--- src/rtl/sp_bus_arb_pkg.sv ---
// Shared definitions for the two-master console-bus arbiter.
package sp_bus_arb_pkg;

    // Arbiter ownership states.
    typedef enum logic [1:0] {
        IDLE = 2'd0,
        OWN0 = 2'd1,
        OWN1 = 2'd2
    } arb_state_e;

    // Read data returned to a master whose strobe was terminated by timeout.
    localparam logic [0:7] TIMEOUT_DATA = 8'hff;

endpackage

--- src/rtl/sp_bus_arb_if.sv ---
// Bus bundle for sp_bus_arb: two Wishbone masters and one shared 8-bit slave.
// The "slave" modport is the arbiter's view (it is the slave of both masters);
// the "master" modport is the environment driving requests and slave replies.
interface sp_bus_arb_if;

    logic [0:23] m0_adr_i, m1_adr_i;
    logic [0:7]  m0_dat_i, m1_dat_i;
    logic [0:7]  m0_dat_o, m1_dat_o;
    logic        m0_we_i,  m1_we_i;
    logic        m0_stb_i, m1_stb_i;
    logic        m0_cyc_i, m1_cyc_i;
    logic [0:0]  m0_sel_i, m1_sel_i;
    logic        m0_ack_o, m1_ack_o;

    logic [0:23] s_adr_o;
    logic [0:7]  s_dat_o;
    logic        s_we_o;
    logic [0:0]  s_sel_o;
    logic        s_stb_o;
    logic        s_cyc_o;
    logic [0:7]  s_dat_i;
    logic        s_ack_i;

    modport slave (
        input  m0_adr_i, m0_dat_i, m0_we_i, m0_stb_i, m0_cyc_i, m0_sel_i,
        input  m1_adr_i, m1_dat_i, m1_we_i, m1_stb_i, m1_cyc_i, m1_sel_i,
        output m0_dat_o, m0_ack_o, m1_dat_o, m1_ack_o,
        output s_adr_o, s_dat_o, s_we_o, s_sel_o, s_stb_o, s_cyc_o,
        input  s_dat_i, s_ack_i
    );

    modport master (
        output m0_adr_i, m0_dat_i, m0_we_i, m0_stb_i, m0_cyc_i, m0_sel_i,
        output m1_adr_i, m1_dat_i, m1_we_i, m1_stb_i, m1_cyc_i, m1_sel_i,
        input  m0_dat_o, m0_ack_o, m1_dat_o, m1_ack_o,
        input  s_adr_o, s_dat_o, s_we_o, s_sel_o, s_stb_o, s_cyc_o,
        output s_dat_i, s_ack_i
    );

endinterface

--- src/rtl/sp_bus_arb.sv ---
// Two-master round-robin arbiter for the 8-bit console bus. Ownership is held
// for the whole cyc window so multi-byte sequences are never split, and a
// stalled strobe is terminated after TIMEOUT cycles with a fake 0xff read.
module sp_bus_arb
    import sp_bus_arb_pkg::*;
#(
    parameter int unsigned TIMEOUT = 255
) (
    input  logic          clk,
    input  logic          reset,
    sp_bus_arb_if.slave   bus,
    output logic          timeout_o
);

    localparam logic [7:0] TO_LIM = 8'(TIMEOUT);

    arb_state_e  state, state_nxt;
    logic        last_grant, last_grant_nxt;
    logic [7:0]  stall_cnt;

    // Signals of whichever master currently owns the bus (all 0 in IDLE).
    logic [0:23] own_adr;
    logic [0:7]  own_dat;
    logic        own_we;
    logic [0:0]  own_sel;
    logic        own_stb;
    logic        own_cyc;
    logic        to_fire;

    // Next-state: round-robin grant from IDLE, hold while owner keeps cyc.
    always_comb begin
        state_nxt      = state;
        last_grant_nxt = last_grant;
        case (state)
            IDLE: begin
                if (bus.m0_cyc_i && (!bus.m1_cyc_i || last_grant)) begin
                    state_nxt      = OWN0;
                    last_grant_nxt = 1'b0;
                end else if (bus.m1_cyc_i) begin
                    state_nxt      = OWN1;
                    last_grant_nxt = 1'b1;
                end
            end
            OWN0:    if (!bus.m0_cyc_i) state_nxt = IDLE;
            OWN1:    if (!bus.m1_cyc_i) state_nxt = IDLE;
            default: state_nxt = IDLE;
        endcase
    end

    // Select the owning master's request signals.
    always_comb begin
        own_adr = '0;
        own_dat = '0;
        own_we  = 1'b0;
        own_sel = '0;
        own_stb = 1'b0;
        own_cyc = 1'b0;
        case (state)
            OWN0: begin
                own_adr = bus.m0_adr_i;
                own_dat = bus.m0_dat_i;
                own_we  = bus.m0_we_i;
                own_sel = bus.m0_sel_i;
                own_stb = bus.m0_stb_i;
                own_cyc = bus.m0_cyc_i;
            end
            OWN1: begin
                own_adr = bus.m1_adr_i;
                own_dat = bus.m1_dat_i;
                own_we  = bus.m1_we_i;
                own_sel = bus.m1_sel_i;
                own_stb = bus.m1_stb_i;
                own_cyc = bus.m1_cyc_i;
            end
            default: ;
        endcase
    end

    // A real ack in the limit cycle wins over the timeout.
    assign to_fire = (state != IDLE) && own_stb && (stall_cnt == TO_LIM) && !bus.s_ack_i;

    // Drive the slave side and route ack/data back to the owner only.
    always_comb begin
        bus.s_adr_o  = own_adr;
        bus.s_dat_o  = own_dat;
        bus.s_we_o   = own_we;
        bus.s_sel_o  = own_sel;
        bus.s_stb_o  = own_stb && !to_fire;
        bus.s_cyc_o  = own_cyc;
        bus.m0_ack_o = 1'b0;
        bus.m0_dat_o = '0;
        bus.m1_ack_o = 1'b0;
        bus.m1_dat_o = '0;
        if (state == OWN0) begin
            bus.m0_ack_o = bus.s_ack_i || to_fire;
            bus.m0_dat_o = to_fire ? TIMEOUT_DATA : bus.s_dat_i;
        end else if (state == OWN1) begin
            bus.m1_ack_o = bus.s_ack_i || to_fire;
            bus.m1_dat_o = to_fire ? TIMEOUT_DATA : bus.s_dat_i;
        end
    end

    // State, grant history, stall counter and sticky timeout flag.
    always_ff @(posedge clk) begin
        if (reset) begin
            state      <= IDLE;
            last_grant <= 1'b1;
            stall_cnt  <= '0;
            timeout_o  <= 1'b0;
        end else begin
            state      <= state_nxt;
            last_grant <= last_grant_nxt;
            // Counter is held at 0 in IDLE, so every fresh grant starts clean.
            if (state == IDLE || bus.s_ack_i || to_fire)
                stall_cnt <= '0;
            else if (bus.s_stb_o)
                stall_cnt <= stall_cnt + 8'd1;
            if (to_fire)
                timeout_o <= 1'b1;
        end
    end

endmodule

--- src/flat_wrapper.sv ---
// flat-port wrapper written by rule: the top's interface ports become plain ports
module sp_bus_arb_flat import sp_bus_arb_pkg::*;
#(
    parameter int unsigned TIMEOUT = 255
)
  (clk, reset, timeout_o, bus_m0_adr_i, bus_m0_dat_i, bus_m0_we_i, bus_m0_stb_i, bus_m0_cyc_i, bus_m0_sel_i, bus_m1_adr_i, bus_m1_dat_i, bus_m1_we_i, bus_m1_stb_i, bus_m1_cyc_i, bus_m1_sel_i, bus_m0_dat_o, bus_m0_ack_o, bus_m1_dat_o, bus_m1_ack_o, bus_s_adr_o, bus_s_dat_o, bus_s_we_o, bus_s_sel_o, bus_s_stb_o, bus_s_cyc_o, bus_s_dat_i, bus_s_ack_i);
  sp_bus_arb_if bus_i ();
  input  logic clk;
  input  logic reset;
  output logic timeout_o;
  input wire logic [$bits(bus_i.m0_adr_i)-1:0] bus_m0_adr_i;
  input wire logic [$bits(bus_i.m0_dat_i)-1:0] bus_m0_dat_i;
  input wire logic [$bits(bus_i.m0_we_i)-1:0] bus_m0_we_i;
  input wire logic [$bits(bus_i.m0_stb_i)-1:0] bus_m0_stb_i;
  input wire logic [$bits(bus_i.m0_cyc_i)-1:0] bus_m0_cyc_i;
  input wire logic [$bits(bus_i.m0_sel_i)-1:0] bus_m0_sel_i;
  input wire logic [$bits(bus_i.m1_adr_i)-1:0] bus_m1_adr_i;
  input wire logic [$bits(bus_i.m1_dat_i)-1:0] bus_m1_dat_i;
  input wire logic [$bits(bus_i.m1_we_i)-1:0] bus_m1_we_i;
  input wire logic [$bits(bus_i.m1_stb_i)-1:0] bus_m1_stb_i;
  input wire logic [$bits(bus_i.m1_cyc_i)-1:0] bus_m1_cyc_i;
  input wire logic [$bits(bus_i.m1_sel_i)-1:0] bus_m1_sel_i;
  output wire logic [$bits(bus_i.m0_dat_o)-1:0] bus_m0_dat_o;
  output wire logic [$bits(bus_i.m0_ack_o)-1:0] bus_m0_ack_o;
  output wire logic [$bits(bus_i.m1_dat_o)-1:0] bus_m1_dat_o;
  output wire logic [$bits(bus_i.m1_ack_o)-1:0] bus_m1_ack_o;
  output wire logic [$bits(bus_i.s_adr_o)-1:0] bus_s_adr_o;
  output wire logic [$bits(bus_i.s_dat_o)-1:0] bus_s_dat_o;
  output wire logic [$bits(bus_i.s_we_o)-1:0] bus_s_we_o;
  output wire logic [$bits(bus_i.s_sel_o)-1:0] bus_s_sel_o;
  output wire logic [$bits(bus_i.s_stb_o)-1:0] bus_s_stb_o;
  output wire logic [$bits(bus_i.s_cyc_o)-1:0] bus_s_cyc_o;
  input wire logic [$bits(bus_i.s_dat_i)-1:0] bus_s_dat_i;
  input wire logic [$bits(bus_i.s_ack_i)-1:0] bus_s_ack_i;
  assign bus_i.m0_adr_i = bus_m0_adr_i;
  assign bus_i.m0_dat_i = bus_m0_dat_i;
  assign bus_i.m0_we_i = bus_m0_we_i;
  assign bus_i.m0_stb_i = bus_m0_stb_i;
  assign bus_i.m0_cyc_i = bus_m0_cyc_i;
  assign bus_i.m0_sel_i = bus_m0_sel_i;
  assign bus_i.m1_adr_i = bus_m1_adr_i;
  assign bus_i.m1_dat_i = bus_m1_dat_i;
  assign bus_i.m1_we_i = bus_m1_we_i;
  assign bus_i.m1_stb_i = bus_m1_stb_i;
  assign bus_i.m1_cyc_i = bus_m1_cyc_i;
  assign bus_i.m1_sel_i = bus_m1_sel_i;
  assign bus_m0_dat_o = bus_i.m0_dat_o;
  assign bus_m0_ack_o = bus_i.m0_ack_o;
  assign bus_m1_dat_o = bus_i.m1_dat_o;
  assign bus_m1_ack_o = bus_i.m1_ack_o;
  assign bus_s_adr_o = bus_i.s_adr_o;
  assign bus_s_dat_o = bus_i.s_dat_o;
  assign bus_s_we_o = bus_i.s_we_o;
  assign bus_s_sel_o = bus_i.s_sel_o;
  assign bus_s_stb_o = bus_i.s_stb_o;
  assign bus_s_cyc_o = bus_i.s_cyc_o;
  assign bus_i.s_dat_i = bus_s_dat_i;
  assign bus_i.s_ack_i = bus_s_ack_i;
  sp_bus_arb #(.TIMEOUT(TIMEOUT)) u_core (.clk(clk), .reset(reset), .bus(bus_i), .timeout_o(timeout_o));
endmodule
--- config.mk ---
export PLATFORM = ihp-sg13g2
export DESIGN_NAME = sp_bus_arb_flat
export DESIGN_NICKNAME = d
export VERILOG_FILES = /design/src/rtl/sp_bus_arb_pkg.sv /design/src/rtl/sp_bus_arb_if.sv /design/src/rtl/sp_bus_arb.sv /design/src/flat_wrapper.sv
export SDC_FILE = /design/constraint.sdc
export NUM_CORES = 1
export LEC_CHECK = 0
export BUFFER_PORTS_ARGS = -buffer_cell sg13g2_buf_1
export CORE_ASPECT_RATIO = 1.4
export CORE_UTILIZATION = 35
export DETAILED_ROUTE_END_ITERATION = 6
export GPL_ROUTABILITY_DRIVEN = 1
export PLACE_DENSITY_LB_ADDON = 0.3
export SLEW_MARGIN = 40
export SYNTH_ARGS = -nofsm -noshare
export SYNTH_HDL_FRONTEND = slang
export SYNTH_SLANG_ARGS = --single-unit
--- constraint.sdc ---
create_clock -name clk -period 1.1 [get_ports clk]
set_input_delay 0.11 -clock clk [delete_from_list [all_inputs] [get_ports clk]]
set_output_delay 0.11 -clock clk [all_outputs]
set_load 0.005 [all_outputs]
; Word level (Yosys, flattened, before mapping)
; Cells that the tools add are included.
[classes]
add_sub_neg = 1
eq_ne = 6
mux = 20
reduce_logical = 18
[op_table]
columns = operator, n
row1 = 24-bit one-hot mux with 2 select lines, 1
row2 = 8-bit 2-to-1 mux, 4
row3 = 8-bit one-hot mux with 2 select lines, 1
row4 = "8-bit by 1-bit adder with 8-bit output, second input constant", 1
row5 = "8-bit equality test, second input constant", 1
row6 = 2-bit 2-to-1 mux, 4
row7 = 1-bit one-hot mux with 2 select lines, 4
row8 = 2-bit one-hot mux with 3 select lines, 1
row9 = 1-bit logical AND, 5
row10 = 1-bit 2-to-1 mux, 5
row11 = 1-bit logical OR, 4
row12 = "2-bit != test, second input constant", 2
row13 = 2-bit nonzero test, 2
row14 = 1-bit logical NOT, 3
row15 = "3-bit by 2-bit != test with 1-bit output, second input constant", 1
row16 = 3-bit AND reduction, 1
row17 = "2-bit by 1-bit equality test with 1-bit output, second input constant", 1
row18 = "2-bit equality test, second input constant", 1
row19 = 2-bit logical NOT, 1
row20 = 2-bit AND reduction, 1
row21 = 2-bit OR reduction, 1
[word_totals]
register_bits = 12
out_inout_bits = 55

; Longest topological paths before layout
; Gate-level depths: netlist of run 1.
[logic_depth]
depth_word = 8
depth_mapped = 7
depth_no_buf = 4

; Worst setup path before layout of run 1
; OpenSTA, ideal clock, no wires.
[synth_path]
path_kind = reg-to-output
from = reg u_core.state[0]
to = out bus_m0_dat_o[4]
arrival_time_ps = 982
setup_slack_ps = 8
path_stages_with_launch = 8
path_cell_list = dfrbpq_1 > buf_4 > nand3b_1 > and2_1 > buf_2 > or4_1 > buf_4 > a21oi_1
[synth_via]
elab_chain_len = 7
elab_cells_between_ends = 9
[synth_rtl]
columns = item, line_no
row1 = start: declaration, sp_bus_arb.sv:17  ; arb_state_e state, state_nxt;
row2 = start signal: assignment, sp_bus_arb.sv:111  ; state <= state_nxt;
row3 = 2-bit equality test or 2-bit by 1-bit equality test with 1-bit output (tied branches), "sp_bus_arb.sv:58, sp_bus_arb.sv:94"
row4 = 1-bit one-hot mux with 2 select lines, sp_bus_arb.sv:58  ; case (state)
row5 = 1-bit logical AND (3 in series), sp_bus_arb.sv:80  ; assign to_fire = (state != IDLE) && own_stb && (stall_cnt == TO_LIM) && !bus.s_ack_i;
row6 = 8-bit 2-to-1 mux, sp_bus_arb.sv:96  ; bus.m0_dat_o = to_fire ? TIMEOUT_DATA : bus.s_dat_i;
row7 = 8-bit 2-to-1 mux *, sp_bus_arb.sv:94  ; if (state == OWN0) begin
row8 = end: declaration, flat_wrapper.sv:23  ; output wire logic [$bits(bus_i.m0_dat_o)-1:0] bus_m0_dat_o;
; Every way passes the cells marked *; elsewhere a longest branch is shown, timed or not.

; Final worst setup path of run 1
[layout_path]
from = reg u_core.stall_cnt[3]
to = out bus_m0_dat_o[7]
[layout_via]
elab_chain_len = 5
[layout_rtl]
columns = item, line_no
row1 = start: declaration, sp_bus_arb.sv:19  ; logic [7:0] stall_cnt;
row2 = start signal: assignment, sp_bus_arb.sv:117  ; stall_cnt <= stall_cnt + 8'd1;
row3 = 8-bit equality test, sp_bus_arb.sv:80
row4 = 1-bit logical AND (2 in series), sp_bus_arb.sv:80
row5 = 8-bit 2-to-1 mux, sp_bus_arb.sv:96
row6 = 8-bit 2-to-1 mux, sp_bus_arb.sv:94
; No other way between the ends.

==> summary.md, run 1 <==
| Metric | Value |
|---|---|
| Status | `complete, but fails checks` |
| Failing checks | `negative setup slack` |
| Iter 0 DRT Violations | `122` |
| F_max | `777 MHz` |
| Skew-Pair Late Insertion Delay | `0.17 ns` |
| Tap cells | `0` |
| Root Buffer | `buf_4` |
| Pins over their fanout limit | `0` |
| 1st-pass router iterations | `4` |
| P per Cell Area | `299 nW/um2` |
| Min-delay worst type | `in -> reg` |
| Row Count | `24` |
| Area delta synth->final | `85.2%` |
| Initial core utilization | `36.1%` |
| Yosys reg bits | `12` |
| Wire length on Metal2 | `4840 um` |
| Final GP Congestion | `0.641` |
| Grt Metal4 use | `0%` |
| Total Power | `0.00118 W` |
| # DRC | `0` |
| Crit path arrival time | `1.18 ns` |
| Worst Clk Skew | `0.00108 ns` |
| Busiest grt layer | `Metal2` |
| Final hold vios | `0` |
| GRT overflow | `0` |
| H-tree Lvls | `1` |
| Slew Limit Fails | `0` |
| VDD IR max | `3.45 mV` |
| Port Buffers | `137` |
| Class of the most critical setup path | `reg -> out` |
| Startpoint Class | `register` |
| Post-Syn Area per Cell | `11.2 um2` |
| Metal2 usage | `23.6%` |
| Total CTS buffers | `3` |
| Final ANT Viol Nets | `0` |
| First-pass GRT wire length | `11800 um` |
| Clk buf depth | `2` |
| Final net count | `456` |
| Number of antenna violations at the first check in global routing | `0` |
| CTS clk-pin slew, worst paths | `0.04 ns` |
| Total GRT Usage | `8.30%` |
| Netlist cell types | `24` |
| Routed WL per cell | `23.0 um` |
| Largest net degree at the start of global routing | `9` |
| Synth area leaders | `dfrbpq_1 (28%), a22oi_1 (18%), inv_1 (13%)` |
| Placed insts | `353` |
| Vias | `1889` |
| Minimum clock period | `1.29 ns` |
| Via/cell ratio | `5.09` |
| MaxCap Viol Count | `0` |
| Dpl hpwl | `6930 um` |
| Cell taking the most area after synthesis | `dfrbpq_1` |
| Hold buffer count at CTS | `0` |
| CTS tree | `built` |
| Vias in the first global route | `1691` |
| Leak pwr | `148 nW` |
| Post-synth top flop | `dfrbpq_1` |
| Share of layout cells above drive strength 1 | `25.6%` |
| Non-Filler Instances | `371` |
| DR WL Metal3 | `3420 um` |
| Synth Instances | `190` |
| Multi-input logic area | `1240 um2` |
| Placeable Area | `5920 um2` |
| Clock Sinks | `12` |
| Die Wd | `101 um` |
| Max FO, Critical Path | `7` |
| Seq. cell area | `595 um2` |
| Most frequent cell after synthesis | `inv_1` |
| RSZ-0062 raised after global routing | `true` |
| Measured slew at the worst slew-check pin | `0.243 ns` |
| Max_slew headroom | `90.3%` |
| Placement Setup Slack | `-0.0203 ns` |
| Cell Area, Synth | `2140 um2` |
| I/O Pins | `138` |
| Endpoints failing setup | `27` |
| Synth top area share | `27.5%` |
| Synth top cells by count | `inv_1 (51), a22oi_1 (35), a21oi_1 (27)` |
| Post-synthesis sequential area ratio | `27.5%` |
| DRT Wirelength | `8540 um` |
| PnR worst setup slack | `-0.188 ns` |
| Synthesis Warnings | `1` |
| Filler cells | `336` |
| Die height | `127 um` |
| Final period util | `117%` |
| Setup_tns | `-3.32 ns` |
| Die Area | `12900 um2` |
| Critical Path End Type | `output port` |
| Metal3 Track Usage GR | `11.6%` |
| # diodes | `0` |
| Critical Path RT | `0.99 ns` |
| DR WL Metal4 | `281 um` |
-- worst max-delay path, cell delays in order (launching register included) --
cell,delay (ns)
dfrbpq_2,0.20
and3_1,0.13
nand3_1,0.08
or4_1,0.31
buf_8,0.13
a21oi_2,0.07
buf_2,0.10
-- layer usage --
layer | part of all wire (%) | up-vias
Metal4 | 3.3 | 2
Metal3 | 40 | 50
Metal5 | 0.047 | -
Metal2 | 57 | 825
Metal1 | - | 1012
-- cell type report --
type,instances,area share [%]
sequential,12,15.0
multi-input combinational,112,31.5
tie,12,2.20
clock buffer,3,1.10
timing repair buffer,181,43.2
inverter,51,7.02
-- metrics by stage --
stage | util, % | instance area [um2] | hold slack [ns]
floorplan | - | 2220 | 0.163
global placement | 55.9 | 3310 | 0.280
detailed placement | 55.9 | 3310 | 0.283
CTS | 57.5 | 3400 | 0.123
global route | 66.8 | 3960 | 0.148
finish | 66.8 | 3960 | 0.125
-- registers in the layout (all words and copies together), names as in the netlist --
| signal | flops |
|---|---|
| u_core.timeout_o | 1 |
| u_core.stall_cnt | 8 |
| u_core.last_grant | 1 |
| u_core.state | 2 |
-- cells by family after synthesis --
logic type,synth area share (%)
AOI/OAI and AO/OA,33.6
buffers and inverters,19.2
DFF,27.5
other,0.340
and+or+nand+nor,19.3
-- path summary, 6_finish.rpt --
kind | start | endpoint | slack (ns) | cells after the start
min reg2reg | u_core.timeout_o | u_core.timeout_o | 0.29 | 2
min | bus_m0_cyc_i | u_core.state[0] | 0.12 | 3
max reg2reg | u_core.state[0] | u_core.stall_cnt[4] | 0.06 | 5
max | u_core.stall_cnt[3] | bus_m0_dat_o[7] | -0.19 | 6
-- cell usage in the layout, fill, tap and decap left out, drive strengths merged --
cell type,Yosys,final
nor2,4,4
and4,1,1
nor3,7,7
nand4,1,1
nand3,6,6
and2,3,3
o21ai,6,6
inv,51,51
a21o,3,3
nor2b,3,3
nand2,1,1
nor4,4,4
dfrbpq,12,12
a21oi,27,27
nand3b,3,3
and3,1,1
or4,1,1
nand2b,2,2
buf,14,184
tiehi,1,12
or3,4,4
a22oi,35,35
-- repair_timing --
action,CTS,global route
gates cloned,0,0
resized for setup,14,100
pin swaps,0,32
endpoints found under the setup margin,53,57
setup buffers,1,17
-- where the power goes --
group          switching [W]  internal [W]  total (W)
registers         0.00000445      0.000596   0.000601
clock network      0.0000896      0.000100   0.000190
logic               0.000178      0.000213   0.000392
Note: power is estimated with default switching activity, not from simulation.
==> run 2: changes to the inputs <==
CORE_UTILIZATION = 38   (was 35)
clock period = 1.4 ns   (was 1.1 ns; I/O delays follow)
==> run 2 against run 1 <==
The flow now finishes without violations. Worst hold slack improved by 0.023 ns. Final area decreased by 14%. Combinational power decreased by 41%. Largest power group unchanged. Non-clock buffer count decreased by 16. Total power decreased by 28%. Sequential share of layout area increased by 2.4 points. Critical path type unchanged. Cell count decreased by 4.3%. Flip-flop and latch count unchanged. Largest cell class unchanged.
==> summary.md, run 2 (synthesized netlist as in run 1, its figures left out) <==
| Metric | Value |
|---|---|
| Worst reg2reg startpoint | `u_core.state[0]` |
| Final GP Congestion | `0.486` |
| Placeable Area | `5470 um2` |
| Clk buf depth | `2` |
| Critical Path Start | `u_core.stall_cnt[4]` |
| Final ANT Viol Nets | `0` |
| VDD IR max | `2.57 mV` |
| MaxCap Viol Count | `0` |
| Dpl hpwl | `6880 um` |
| CP delay by family, top | `simple AND/OR/NAND/NOR gates` |
| Measured slew at the worst slew-check pin | `0.188 ns` |
| Pins over their fanout limit | `0` |
| RSZ-0062 raised after global routing | `false` |
| Die height | `124 um` |
| WHS | `0.148 ns` |
| Crit path arrival time | `1.19 ns` |
| Reg2reg setup slack | `0.34 ns` |
| H-tree Lvls | `1` |
| Final net count | `440` |
| Number of flip-flops in the largest register | `8` |
| P per Cell Area | `252 nW/um2` |
| Most common cell after layout, fill and taps aside | `buf_1` |
| Routed WL per cell | `22.1 um` |
| Total CTS buffers | `3` |
| Total GRT Usage | `8.30%` |
| Root Buffer | `buf_4` |
| Worst Clk Skew | `0.00168 ns` |
| Largest register by flop count | `u_core.stall_cnt` |
| DR WL Metal3 | `3180 um` |
| Placement Setup Slack | `0.125 ns` |
| Number of antenna violations at the first check in global routing | `0` |
| Area delta synth->final | `59.0%` |
| Die Wd | `98.4 um` |
| Status | `complete, no violations` |
| Final hold vios | `0` |
| Most frequent cells in the layout | `buf_1 (155), inv_1 (51), a22oi_1 (35)` |
| Vias in the first global route | `1636` |
| Min-delay worst type | `in -> reg` |
| Final period util | `94.9%` |
| CTS tree | `built` |
| Filler cells | `337` |
| DRT Wirelength | `7860 um` |
| Setup_tns | `0 ns` |
| # DRC | `0` |
| WP depth | `6` |
| Initial core utilization | `39.1%` |
| F_max | `753 MHz` |
| Buf+Inv Stages, Crit Path | `2` |
| 1st-pass router iterations | `4` |
| Crit path to | `bus_m0_ack_o` |
| I/O Pins | `138` |
| Hold path startpoint | `bus_m0_cyc_i` |
| Max FO, Critical Path | `8` |
| Leak pwr | `140 nW` |
| Slew Limit Fails | `0` |
| Port Buffers | `137` |
| R2r worst-path depth | `5` |
| Biggest regs | `u_core.stall_cnt (8), u_core.state (2)` |
| Endpoints failing setup | `0` |
| DR WL Metal4 | `209 um` |
| CP max stage cell | `or4_1` |
| Hold path depth | `3` |
| # diodes | `0` |
| First-pass GRT wire length | `11300 um` |
| CP Cell Sequence | `and3_2 -> nand3_1 -> or4_1 -> buf_4 -> a21oi_1 -> buf_1` |
| Iter 0 DRT Violations | `74` |
| Critical Path RT | `1.26 ns` |
| GRT overflow | `0` |
| Wire length on Metal2 | `4470 um` |
| Slowest cell delay on critical path | `0.24 ns` |
| PnR worst setup slack | `0.0716 ns` |
| CTS clk-pin slew, worst paths | `0.05 ns` |
| Critical Path End Type | `output port` |
| Vias | `1815` |
| Share of layout cells above drive strength 1 | `5.35%` |
| Tap cells | `0` |
| Max_slew headroom | `92.5%` |
| Startpoint Class | `register` |
| Die Area | `12200 um2` |
| Clock Sinks | `12` |
| Minimum clock period | `1.33 ns` |
| Via/cell ratio | `5.11` |
| R2R Path End | `u_core.stall_cnt[1]` |
| Row Count | `23` |
| Class of the most critical setup path | `reg -> out` |
| Largest net degree at the start of global routing | `9` |
| Skew-Pair Late Insertion Delay | `0.17 ns` |
## run 2: cell count changes in the layout (fill, tap and decap cells not counted), moves of 3 or more
cell,before,now
a21oi_2,18,0
buf_1,115,155
buf_2,51,6
a21oi_1,9,27
buf_8,11,2
buf_16,3,0
## run 2: layout make-up
cell class | instances | area (um2) | share of cell area (%)
Timing Repair Buffer | 165 | 1260 | 37.0
Tie cell | 12 | 87.1 | 2.57
Multi-Input combinational cell | 112 | 1140 | 33.5
Sequential cell | 12 | 593 | 17.5
Clock buffer | 3 | 43.5 | 1.28
Inverter | 51 | 278 | 8.18
## run 2: through the flow
stage                     std cells  power [W]  utilization (%)  area (um2)
after floorplan                 201   0.000574                -        2220
after global placement          342   0.000698             59.4        3250
after detailed placement        342   0.000703             59.4        3250
after CTS                       348   0.000854             60.8        3320
after global routing            355   0.000898             62.1        3390
final                           355   0.000857             62.1        3390
## run 2: worst min-delay path by stage
| stage | to | slack (ns) |
|---|---|---|
| 2_1_floorplan | u_core.timeout_o | 0.19 |
| 3_3_place_gp | u_core.timeout_o | 0.28 |
| 3_5_place_dp | u_core.timeout_o | 0.29 |
| 4_1_cts | u_core.state[0] | 0.15 |
| 5_1_grt | u_core.state[0] | 0.17 |
| 6_report | u_core.state[0] | 0.15 |
## run 2: report_power, final
| part | internal, W | switching, W |
|---|---|---|
| Clock | 0.0000790 | 0.0000744 |
| Sequential | 0.000467 | 0.00000321 |
| Combinational | 0.000112 | 0.000121 |
| Total | 0.000659 | 0.000198 |
## run 2: what timing repair did
action,4_1_cts,5_1_grt
pin swaps,2,2
endpoints found under the setup margin,48,36
hold buffers,0,0
setup buffers,3,7
resized for setup,5,6
## run 2: worst reg2reg max path, stage by stage, from the launching register on
cell      delay [ns]
dfrbpq_1        0.21
buf_1           0.17
nor2_1          0.12
nor3_1          0.15
o21ai_1         0.15
nor3_1          0.13
## run 2: per-layer routing
| metal | global-route usage, % | part of all wire [%] | up-vias |
|---|---|---|---|
| Metal1 | - | - | 978 |
| Metal2 | 23.1 | 57 | 791 |
| Metal5 | 0 | 0 | - |
| Metal4 | 0 | 2.7 | 0 |
| Metal3 | 11.3 | 40 | 46 |
==> run 3: changes to the inputs <==
PLACE_DENSITY = 0.81   (was unset)
PLACE_DENSITY_LB_ADDON = unset   (was 0.3)
==> run 3 against run 2 <==
Wire length increased by 4.4%. Global-route usage increased by 0.052 points. Flip-flop and latch count unchanged. Clock power decreased by 4%. Sequential share of layout area decreased by 0.35 points. Cell count decreased by 1.1%. Die area unchanged. Clock skew decreased by 0.00064 ns. Core utilization increased by 1.7 points. Total power increased by 0.59%. Critical path type unchanged. Highest routed layer unchanged.
==> summary.md, run 3 (synthesized netlist as in run 1, its figures left out) <==
| Metric | Value |
|---|---|
| # diodes | `0` |
| I/O Pins | `138` |
| Final net count | `436` |
| Hold buffer count at CTS | `0` |
| Biggest regs | `u_core.stall_cnt (8), u_core.state (2)` |
| Root Buffer | `buf_4` |
| Die Area | `12200 um2` |
| Status | `complete, no violations` |
| Most common cell after layout, fill and taps aside | `buf_1` |
| Total CTS buffers | `3` |
| Placement Setup Slack | `0.125 ns` |
| Critical Path End Type | `output port` |
| Largest register by flop count | `u_core.stall_cnt` |
| GRT overflow | `0` |
| Measured slew at the worst slew-check pin | `0.209 ns` |
| Number of flip-flops in the largest register | `8` |
| Dpl hpwl | `7040 um` |
| Critical Path RT | `1.26 ns` |
| Multi-input logic area | `1220 um2` |
| Initial core utilization | `39.1%` |
| Endpoints failing setup | `0` |
| H-tree Lvls | `1` |
| Number of antenna violations at the first check in global routing | `0` |
| Tap cells | `0` |
| DR WL Metal4 | `209 um` |
| Startpoint Class | `register` |
| Max FO, Critical Path | `8` |
| Routed WL per cell | `23.4 um` |
| MaxCap Viol Count | `0` |
| Max_slew headroom | `91.7%` |
| DRT Wirelength | `8200 um` |
| Most frequent cells in the layout | `buf_1 (132), inv_1 (51), a22oi_1 (35)` |
| RSZ-0062 raised after global routing | `true` |
| Class of the most critical setup path | `reg -> out` |
| Die Wd | `98.4 um` |
| Internal | `0.000661 W` |
| Wire length on Metal2 | `4540 um` |
| First-pass GRT wire length | `11300 um` |
| Iter 0 DRT Violations | `104` |
| Share of layout cells above drive strength 1 | `15.4%` |
| CTS tree | `built` |
| Vias | `1870` |
| P per Cell Area | `247 nW/um2` |
| Sw Ratio | `23.3%` |
| CP max stage cell | `or4_1` |
| # DRC | `0` |
| Slowest cell delay on critical path | `0.29 ns` |
| Final hold vios | `0` |
| Area delta synth->final | `63.2%` |
| 1st-pass router iterations | `4` |
| Die height | `124 um` |
| Clk buf depth | `2` |
| VDD IR max | `2.60 mV` |
| Reg power frac | `54.8%` |
| Vias in the first global route | `1661` |
| Minimum clock period | `1.36 ns` |
| Largest net degree at the start of global routing | `9` |
| Seq. cell area | `597 um2` |
| Clock Sinks | `12` |
| Final period util | `97.5%` |
| Worst Clk Skew | `0.00104 ns` |
| DR WL Metal3 | `3450 um` |
| Net Sw Power | `0.000201 W` |
| F_max | `733 MHz` |
| Pins over their fanout limit | `0` |
| Row Count | `23` |
| Crit path arrival time | `1.22 ns` |
| CP Cell Sequence | `nand3b_1 -> and2_1 -> or4_1 -> buf_8 -> a21oi_2 -> buf_2` |
| Total GRT Usage | `8.35%` |
| Min-delay worst type | `in -> reg` |
| Clock share of power | `17.2%` |
| Port Buffers | `137` |
| PnR worst setup slack | `0.0357 ns` |
| Final ANT Viol Nets | `0` |
| CTS clk-pin slew, worst paths | `0.04 ns` |
| Placeable Area | `5470 um2` |
| Via/cell ratio | `5.33` |
| Skew-Pair Late Insertion Delay | `0.17 ns` |
| Logic pwr share | `28.1%` |
| Leak pwr | `139 nW` |
| Setup_tns | `0 ns` |
| Filler cells | `310` |
| Final GP Congestion | `0.496` |
| Slew Limit Fails | `0` |
[run 3: cell count changes in the layout (fill, tap and decap cells not counted), sizes merged]
cell	delta
buf	-4
[run 3: timing repair]
item                                    in CTS  in global routing
endpoints found under the hold margin        0                  0
endpoints found under the setup margin      32                 45
resized for setup                           10                 41
pin swaps                                    2                 16
setup buffers                                3                  3
[run 3: final timing paths]
path | startpoint | end | slack, ns | depth (start not counted)
max | u_core.state[1] | bus_m1_dat_o[1] | 0.04 | 6
min | bus_m0_cyc_i | u_core.state[0] | 0.15 | 3
max reg2reg | u_core.state[1] | u_core.timeout_o | 0.35 | 5
min reg2reg | u_core.timeout_o | u_core.timeout_o | 0.31 | 2
[run 3: power groups by stage]
| stage | logic, W | registers [W] | clock network (W) |
|---|---|---|---|
| 3_3_place_gp | 0.000217 | 0.000476 | 0 |
| 3_5_place_dp | 0.000221 | 0.000476 | 0 |
| 5_1_grt | 0.000267 | 0.000472 | 0.000170 |
| 2_1_floorplan | 0.0000992 | 0.000475 | 0 |
| 6_report | 0.000242 | 0.000472 | 0.000148 |
| 4_1_cts | 0.000223 | 0.000470 | 0.000155 |
[run 3: worst max-delay path: cells and delay by family (launching register included)]
kind / cells / cell delay (ns)
AOI/OAI and AO/OA: 1 / 0.07
buffers and inverters: 2 / 0.23
DFF: 1 / 0.20
and+or+nand+nor: 3 / 0.56
[run 3: cell type report]
class / count / share of cell area [%]
timing repair buffer: 161 / 36.3
sequential: 12 / 17.1
inverter: 51 / 7.96
tie: 12 / 2.50
clock buffer: 3 / 1.25
multi-input combinational: 112 / 34.9
[run 3: per-layer routing]
metal,up-vias,share of wire (%),global-route usage (%)
Metal4,0,2.5,0
Metal5,-,0,0
Metal2,840,55,22.9
Metal3,59,42,11.7
Metal1,971,-,-
[run 3: through the flow]
stage / hold slack (ns) / power [W] / util (%) / cells / instance area (um2)
6_report: 0.153 / 0.000862 / 63.8 / 351 / 3490
5_1_grt: 0.166 / 0.000909 / 63.8 / 351 / 3490
4_1_cts: 0.151 / 0.000848 / 61.0 / 348 / 3330
3_5_place_dp: 0.297 / 0.000697 / 59.0 / 342 / 3230
3_3_place_gp: 0.283 / 0.000693 / 59.0 / 342 / 3230
2_1_floorplan: 0.193 / 0.000574 / - / 201 / 2220
